==> config.mk <==
export PLATFORM = ihp-sg13g2
export DESIGN_NAME = risc_processor
export DESIGN_NICKNAME = d
export VERILOG_FILES = /design/src/rtl/risc_processor.sv
export SDC_FILE = /design/constraint.sdc
export NUM_CORES = 1
export LEC_CHECK = 0
export ABC_CLOCK_PERIOD_IN_PS = 1940
export BUFFER_PORTS_ARGS = -buffer_cell sg13g2_buf_2
export CORE_MARGIN = 25
export CORE_UTILIZATION = 54
export CTS_CLUSTER_SIZE = 6
export DETAILED_ROUTE_END_ITERATION = 8
export GPL_TIMING_DRIVEN = 0
export MAX_ROUTING_LAYER = Metal4
export PLACE_DENSITY = 0.86
export SLEW_MARGIN = 15
export SYNTH_ARGS = -nofsm -noshare
export SYNTH_HDL_FRONTEND = slang
export SYNTH_SLANG_ARGS = --single-unit
==> constraint.sdc <==
create_clock -name clk -period 1.94 [get_ports clk]
set_input_delay 0.291 -clock clk [delete_from_list [all_inputs] [get_ports clk]]
set_output_delay 0.291 -clock clk [all_outputs]
set_load 0.03 [all_outputs]
==> src/rtl/risc_processor.sv <==
// rtl/risc_processor.sv - single-cycle 32-bit RISC core with built-in program ROM and register file
// PROGRAM selects the ROM image: 0 = reference program, 1..2 = alternate images for variant builds.
module risc_processor #(
  parameter int DATA_W     = 32,
  parameter int IMEM_DEPTH = 16,
  parameter int NREG       = 8,
  parameter int PROGRAM    = 0
) (
  input  logic              clk,
  input  logic              reset,
  output logic [DATA_W-1:0] result
);
  localparam int PC_W = $clog2(IMEM_DEPTH);

  localparam logic [3:0] OP_ADD  = 4'h1;
  localparam logic [3:0] OP_SUB  = 4'h2;
  localparam logic [3:0] OP_AND  = 4'h3;
  localparam logic [3:0] OP_OR   = 4'h4;
  localparam logic [3:0] OP_XOR  = 4'h5;
  localparam logic [3:0] OP_SLL  = 4'h6;
  localparam logic [3:0] OP_SRL  = 4'h7;
  localparam logic [3:0] OP_ADDI = 4'h8;
  localparam logic [3:0] OP_BEQ  = 4'h9;
  localparam logic [3:0] OP_JMP  = 4'hA;
  localparam logic [3:0] OP_HALT = 4'hF;

  function automatic logic [31:0] enc(input logic [3:0] op, input logic [2:0] rd,
                                      input logic [2:0] rs1, input logic [2:0] rs2,
                                      input logic [15:0] imm);
    return {op, rd, rs1, rs2, 3'b000, imm};
  endfunction

  logic [PC_W-1:0]   pc;
  logic              halted;
  logic [DATA_W-1:0] regs [NREG];
  logic [31:0]       instr;

  // Unlisted ROM entries decode as HALT
  always_comb begin
    instr = {OP_HALT, 28'h0};
    if (PROGRAM == 1) begin
      case (int'(pc))
        0: instr = enc(OP_ADDI, 3'd1, 3'd0, 3'd0, 16'hFFFF);
        1: instr = enc(OP_ADDI, 3'd2, 3'd1, 3'd0, 16'd1);
        2: instr = enc(OP_ADDI, 3'd0, 3'd0, 3'd0, 16'd7);
        3: instr = enc(OP_ADD,  3'd1, 3'd0, 3'd0, 16'd0);
        default: ;
      endcase
    end else if (PROGRAM == 2) begin
      case (int'(pc))
        0:  instr = enc(OP_ADDI, 3'd1, 3'd1, 3'd0, 16'd1);
        1:  instr = enc(OP_BEQ,  3'd0, 3'd0, 3'd0, 16'd1);
        2:  instr = enc(OP_ADDI, 3'd1, 3'd0, 3'd0, 16'd9);
        3:  instr = enc(OP_JMP,  3'd0, 3'd0, 3'd0, 16'd14);
        14: instr = enc(OP_ADDI, 3'd2, 3'd1, 3'd0, 16'd16);
        15: instr = 32'h0;
        default: ;
      endcase
    end else begin
      case (int'(pc))
        0: instr = enc(OP_ADDI, 3'd1, 3'd0, 3'd0, 16'd5);
        1: instr = enc(OP_ADDI, 3'd2, 3'd0, 3'd0, 16'd3);
        2: instr = enc(OP_ADD,  3'd3, 3'd1, 3'd2, 16'd0);
        3: instr = enc(OP_SUB,  3'd4, 3'd1, 3'd2, 16'd0);
        4: instr = enc(OP_AND,  3'd5, 3'd1, 3'd2, 16'd0);
        5: instr = enc(OP_OR,   3'd6, 3'd1, 3'd2, 16'd0);
        6: instr = enc(OP_XOR,  3'd7, 3'd1, 3'd2, 16'd0);
        default: ;
      endcase
    end
  end

  logic [3:0]        op;
  logic [2:0]        rd, rs1, rs2;
  logic [15:0]       imm;
  logic [DATA_W-1:0] a, b, imm_ext, wr_val;
  logic              wr_en;
  logic [PC_W-1:0]   pc_next;
  logic              unused_bits;

  assign op          = instr[31:28];
  assign rd          = instr[27:25];
  assign rs1         = instr[24:22];
  assign rs2         = instr[21:19];
  assign imm         = instr[15:0];
  assign unused_bits = ^instr[18:16];
  assign imm_ext     = {{(DATA_W-16){imm[15]}}, imm};
  assign a           = (rs1 == 3'd0) ? '0 : regs[rs1];
  assign b           = (rs2 == 3'd0) ? '0 : regs[rs2];

  always_comb begin
    wr_en   = 1'b1;
    wr_val  = '0;
    pc_next = pc + PC_W'(1);
    case (op)
      OP_ADD:  wr_val = a + b;
      OP_SUB:  wr_val = a - b;
      OP_AND:  wr_val = a & b;
      OP_OR:   wr_val = a | b;
      OP_XOR:  wr_val = a ^ b;
      OP_SLL:  wr_val = a << b[4:0];
      OP_SRL:  wr_val = a >> b[4:0];
      OP_ADDI: wr_val = a + imm_ext;
      OP_BEQ: begin
        wr_en = 1'b0;
        if (a == b) pc_next = pc + PC_W'(1) + imm[PC_W-1:0];
      end
      OP_JMP: begin
        wr_en   = 1'b0;
        pc_next = imm[PC_W-1:0];
      end
      default: wr_en = 1'b0;
    endcase
  end

  always_ff @(posedge clk or negedge reset) begin
    if (!reset) begin
      pc     <= '0;
      halted <= 1'b0;
      result <= '0;
      for (int i = 0; i < NREG; i++) regs[i] <= '0;
    end else if (!halted) begin
      if (op == OP_HALT) begin
        halted <= 1'b1;
      end else begin
        pc <= pc_next;
        if (wr_en) begin
          result <= wr_val;
          if (rd != 3'd0) regs[rd] <= wr_val;
        end
      end
    end
  end
endmodule

==> results.json, run 1 <==
{
  "dpl.hpwl_um": 29500,
  "clock_latency_ns": 0.31,
  "routed_wl_um": 46000,
  "status": "finished, violations left",
  "portBuffers": 33,
  "placementRows": 43,
  "dp.cells": 1298,
  "final_nets": 1481,
  "cts_tree": "done",
  "p_sw_w": 0.000707,
  "hold_viol": 0,
  "globalplace.congestion": 0.605,
  "cp_slowest_cell": "dfrbpq_2",
  "syn-cell-area_sq_um": 15100,
  "max-vdd-ir-drop_uv": 19400,
  "swShare": 0.149,
  "cts-buffers-inserted": 17,
  "dr.first_iter.drc_count": 1564,
  "power.leakage_nw": 663,
  "fmax_mhz": 429,
  "max_stage_delay_ns": 0.20,
  "grt_max_degree": 17,
  "drv_fanout": 1,
  "ios": 34,
  "viasPerCell": 7.16,
  "worstSetupPathType": "register to register",
  "wl_metal3_um": 18600,
  "crit_chain": "buf_8, and3_2, nor3_2, buf_2, nand4_1, buf_1, nor4_2, o21ai_1, buf_2, a21oi_2, a221oi_1, o21ai_1, a22oi_1, a22oi_1, or4_1, nand3_1",
  "crit_buf_inv": 4,
  "slew_viol_final": 0,
  "drive_gt1_frac": 0.147,
  "slew_headroom": 0.836,
  "dr.pass1.iters": 5,
  "p_per_area_nw_per_um2": 253,
  "drt-metal2-wl_um": 18600,
  "syn-instance-count": 1169,
  "antenna_found_initial": 0,
  "synth_top_cell_by_area": "dfrbpq_1",
  "ys_warn_count": 1,
  "die_area_sq_um": 47100,
  "p_int_w": 0.00405,
  "tap_cells": 0,
  "clock_skew_ns": 0.00504,
  "ys_types": 33,
  "clkSlewWorstSetupHoldPaths_ns": 0.03,
  "syn_nets": 1171,
  "required_ns": 2.12,
  "crit_fanout": 6,
  "fin_cells": 1488,
  "setup_violations": 42,
  "synth_common_cells": "o21ai_1 (133), a21oi_1 (106), dfrbpq_1 (101), nor2_1 (101), and2_1 (92)",
  "clock-sinks": 101,
  "whs_ns": 0.283,
  "yosysMostFrequentCell": "o21ai_1",
  "synth_area_leaders": "dfrbpq_1 (33%), o21ai_1 (8.0%), a21oi_1 (6.4%)",
  "violations": "max-fanout violations, negative setup slack",
  "end_kind": "register",
  "core_area_sq_um": 27100,
  "fin_crit_sh": 1.20,
  "synth_top_area_frac": 0.328,
  "min_period_ns": 2.33,
  "gr-total-overflow": 0,
  "fp.dieH_um": 217,
  "synth-seq-cells": 101,
  "sequentialPowerShare": 0.586,
  "p_clk_frac": 0.406,
  "grt_pass1_wl_um": 67700,
  "holdCritPathClass": "register to register",
  "wl_metal4_um": 8770,
  "cp-start-kind": "register",
  "post-route-util": 0.693,
  "worstMarginPinSlew_ns": 0.412,
  "diodes": 0,
  "grt_usage": 0.170,
  "rsz0062_at_grt": "yes",
  "post-route-cell-area_sq_um": 18800,
  "synth_area_per_cell_sq_um": 12.9,
  "clockBufferDepth": 2,
  "critPathArrivalTime_ns": 2.51,
  "initial_utilization": 0.557,
  "ys.flop_type": "dfrbpq_1",
  "combPwrFrac": 0.008,
  "r2r_slack_ns": -0.39,
  "max_cap_violations": 0,
  "routedWlPerCell_um": 30.9,
  "crit_family": "compound AO/OA/AOI/OAI gates",
  "drc_errors": 0,
  "yosysSeqAreaShare": 0.328,
  "grt_pass1_vias": 9684,
  "vias": 10700,
  "cts_max_level": 4,
  "power_w": 0.00475,
  "place_area_sq_um": 16100,
  "layout_setup_ws_ns": -0.391,
  "syn_to_final_growth_pct": 24.4,
  "die-width_um": 217,
  "root_buffer": "buf_8",
  "antenna_left": 0
}
power by group through the flow:
stage | clock network, W | logic, W | registers (W)
finish | 0.00193 | 0.0000395 | 0.00279
global route | 0.00201 | 0.0000426 | 0.00279
floorplan | 0 | 0.000000132 | 0.00281
CTS | 0.00193 | 0.0000392 | 0.00279
detailed placement | 0 | 0.0000389 | 0.00281
global placement | 0 | 0.0000261 | 0.00282
worst reg2reg max path, delay by kind of cell (launching register included):
kind            cells  stage delay (ns)
flops               1             0.20
compound gates      6             0.76
simple gates        6             0.75
buf+inv             4             0.48
cell type report:
class                      count  area (sq um)
clock inverter                11          59.9
buffer                       100           860
sequential                   101          4980
fill                        1231          8300
timing repair buffer         315          2790
clock buffer                  17           749
multi-input combinational    894          9060
inverter                      50           274
registers in the layout (all words and copies together), names as in the netlist:
signal,count
result,32
halted,1
pc,4
regs,64
stage by stage:
stage	setup TNS (ns)	worst slack, ns
3_5_place_dp	-26.13	-0.821
5_1_grt	-11.12	-0.462
6_report	-7.71	-0.391
2_1_floorplan	0	0.0465
3_3_place_gp	-11.30	-0.522
4_1_cts	-2.32	-0.174
metal layers:
metal,vias to the layer above,track usage,share of wire
Metal4,0,0.0396,0.19
Metal5,-,-,0
Metal3,1193,0.177,0.40
Metal1,4682,-,-
Metal2,4786,0.293,0.41
logic make-up after synthesis:
group	after synthesis	share of synthesized area
and+or+nand+nor	468	0.271
AOI/OAI and AO/OA	337	0.225
buffers and inverters	174	0.0876
DFF	101	0.328
xor gates and xnor gates	80	0.0770
muxes	9	0.0108
worst paths after layout:
check / startpoint / endpoint / cells past startpoint
min in group asynchronous: reset / pc[0] / 2
worst max-delay path: pc[1] / result[31] / 16
worst min register to register: result[1] / result[1] / 2
worst max register to register: pc[1] / result[31] / 16
max in group asynchronous: reset / regs[166] / 5
worst min-delay path: result[1] / result[1] / 2
cells in the final DEF, fill, tap and decap left out, types with 10 or more instances in the layout:
master / count
and2_1: 86
xor2_1: 31
buf_2: 90
nand2b_1: 38
a221oi_1: 31
nor2_1: 96
nand2_1: 86
dfrbpq_2: 16
or3_1: 10
buf_1: 287
a21oi_1: 86
or2_1: 13
a21oi_2: 21
buf_4: 18
buf_16: 17
dfrbpq_1: 85
a21o_1: 27
nor3_1: 23
xnor2_1: 49
a22oi_1: 39
buf_8: 20
inv_1: 60
nor2b_1: 18
nor4_1: 11
nand3_1: 27
o21ai_1: 133
repair_timing:
item,4_1_cts,5_1_grt
hold endpoints to repair,0,0
endpoints found under the setup margin,62,55
pin swaps,108,88
gates resized for setup,137,51
hold buffers,0,0
setup buffers,165,45
(Power assumes the default switching activity.)
==> run 2, diff against run 1 <==
GPL_TIMING_DRIVEN = default   (was 0)
PLACE_DENSITY = default   (was 0.86)
PLACE_DENSITY_LB_ADDON = 0.25   (was default)
==> results.json, run 2 (synthesis gave the netlist of run 1 again) <==
{
  "regMostFlops": "regs",
  "placementRows": 43,
  "crit_family": "simple AND/OR/NAND/NOR gates",
  "layout_common_cells": "buf_1 (275), o21ai_1 (133), nor2_1 (94)",
  "drv_fanout": 1,
  "wl_metal3_um": 16100,
  "fp.dieH_um": 217,
  "vias": 9229,
  "wl_metal4_um": 2390,
  "portBuffers": 33,
  "fin_crit_sh": 1.06,
  "grt_pass1_wl_um": 56400,
  "routed_wl_um": 36200,
  "initial_utilization": 0.557,
  "core_area_sq_um": 27100,
  "max_cap_violations": 0,
  "p_per_area_nw_per_um2": 265,
  "diodes": 0,
  "drive_gt1_frac": 0.107,
  "place_area_sq_um": 16400,
  "holdCritPathClass": "input port to asynchronous set/reset pin",
  "gr-total-overflow": 0,
  "dr.first_iter.drc_count": 641,
  "tap_cells": 0,
  "ios": 34,
  "largest_reg_flops": 64,
  "crit_buf_inv": 2,
  "clock_skew_ns": 0.00623,
  "dr.pass1.iters": 4,
  "worstSetupPathType": "register to register",
  "crit_chain": "nor2_2, buf_8, nor3_2, nand4_1, or4_1, a21oi_2, buf_2, o21ai_1, a22oi_1, o21ai_1, a22oi_1, or3_1, nand3_1, a22oi_1",
  "max-vdd-ir-drop_uv": 14700,
  "end_kind": "register",
  "max_stage_delay_ns": 0.28,
  "setup_violations": 16,
  "fin_setup_tns_ns": -0.950,
  "critPathArrivalTime_ns": 2.25,
  "antenna_left": 0,
  "slew_viol_final": 0,
  "fmax_mhz": 484,
  "syn_to_final_growth_pct": 18.5,
  "critPathMostFrequentCell": "a22oi_1",
  "hold_viol": 0,
  "grt_usage": 0.139,
  "violations": "max-fanout violations, negative setup slack",
  "clkSlewWorstSetupHoldPaths_ns": 0.03,
  "die-width_um": 217,
  "root_buffer": "buf_8",
  "clock-sinks": 101,
  "grt_max_degree": 17,
  "status": "finished, violations left",
  "dpl.hpwl_um": 27600,
  "reg_top3": "regs (64), result (32), pc (4)",
  "cp-start-kind": "register",
  "required_ns": 2.12,
  "cts-buffers-inserted": 17,
  "clock_latency_ns": 0.31,
  "post-route-cell-area_sq_um": 17900,
  "antenna_found_initial": 0,
  "cts_max_level": 4,
  "power.leakage_nw": 662,
  "min_period_ns": 2.07,
  "cts_tree": "done",
  "cp_slowest_cell": "or4_1",
  "drc_errors": 0,
  "clockBufferDepth": 2,
  "rsz0062_at_grt": "yes",
  "slew_headroom": 0.846,
  "globalplace.congestion": 0.603,
  "crit_fanout": 7,
  "drt-metal2-wl_um": 17700,
  "grt_pass1_vias": 8807,
  "final_nets": 1421,
  "die_area_sq_um": 47100,
  "viasPerCell": 6.46,
  "final_common_cell": "buf_1",
  "layout_setup_ws_ns": -0.126,
  "routedWlPerCell_um": 25.4,
  "worstMarginPinSlew_ns": 0.387
}
[run 2: changes by cell type in the layout (fill, tap and decap cells not counted), sizes merged]
| cell | delta |
|---|---|
| buf | -60 |
[run 2: final cells by class]
cell class,count,area [sq um]
Clock buffer,17,749
Clock inverter,11,59.9
Sequential cell,101,4970
Timing Repair Buffer,355,2800
Multi-Input combinational cell,894,9030
Fill cell,1469,9190
Inverter,50,272
[run 2: stage by stage]
stage	instances	util	setup WS, ns	power [W]	hold slack [ns]
floorplan	1169	-	0.0465	0.00281	0.304
global placement	1361	0.608	-0.0820	0.00285	0.263
detailed placement	1361	0.608	-0.130	0.00285	0.267
CTS	1407	0.647	-0.0630	0.00478	0.214
global route	1428	0.660	-0.228	0.00485	0.209
finish	1428	0.660	-0.126	0.00475	0.236
[run 2: report_power, final]
part	total, W	internal, W	switching, W
logic	0.0000368	0.00000664	0.0000300
registers	0.00279	0.00279	0
clock network	0.00192	0.00125	0.000669
[run 2: repair_timing]
action / CTS / global route
endpoints found under the setup margin: 20 / 25
pin swaps: 34 / 68
endpoints found under the hold margin: 0 / 0
gates resized for setup: 26 / 45
hold buffers: 0 / 0
setup buffers: 18 / 23
[run 2: worst paths after layout]
| kind | slack (ns) | to | cells after the start | startpoint |
|---|---|---|---|---|
| setup / recovery | -0.13 | result[29] | 14 | pc[2] |
| hold / removal | 0.24 | regs[188] | 1 | reset |
| setup reg to reg | -0.13 | result[29] | 14 | pc[2] |
| hold reg to reg | 0.27 | regs[218] | 1 | regs[218] |
| max in group asynchronous | 1.21 | pc[3] | 3 | reset |
| min in group clk | 0.27 | regs[218] | 1 | regs[218] |
[run 2: layer usage]
layer,vias to the layer above,GRT usage,part of all wire
Metal5,-,-,0
Metal4,0,0.00330,0.066
Metal3,405,0.162,0.44
Metal2,4261,0.244,0.49
Metal1,4563,-,-
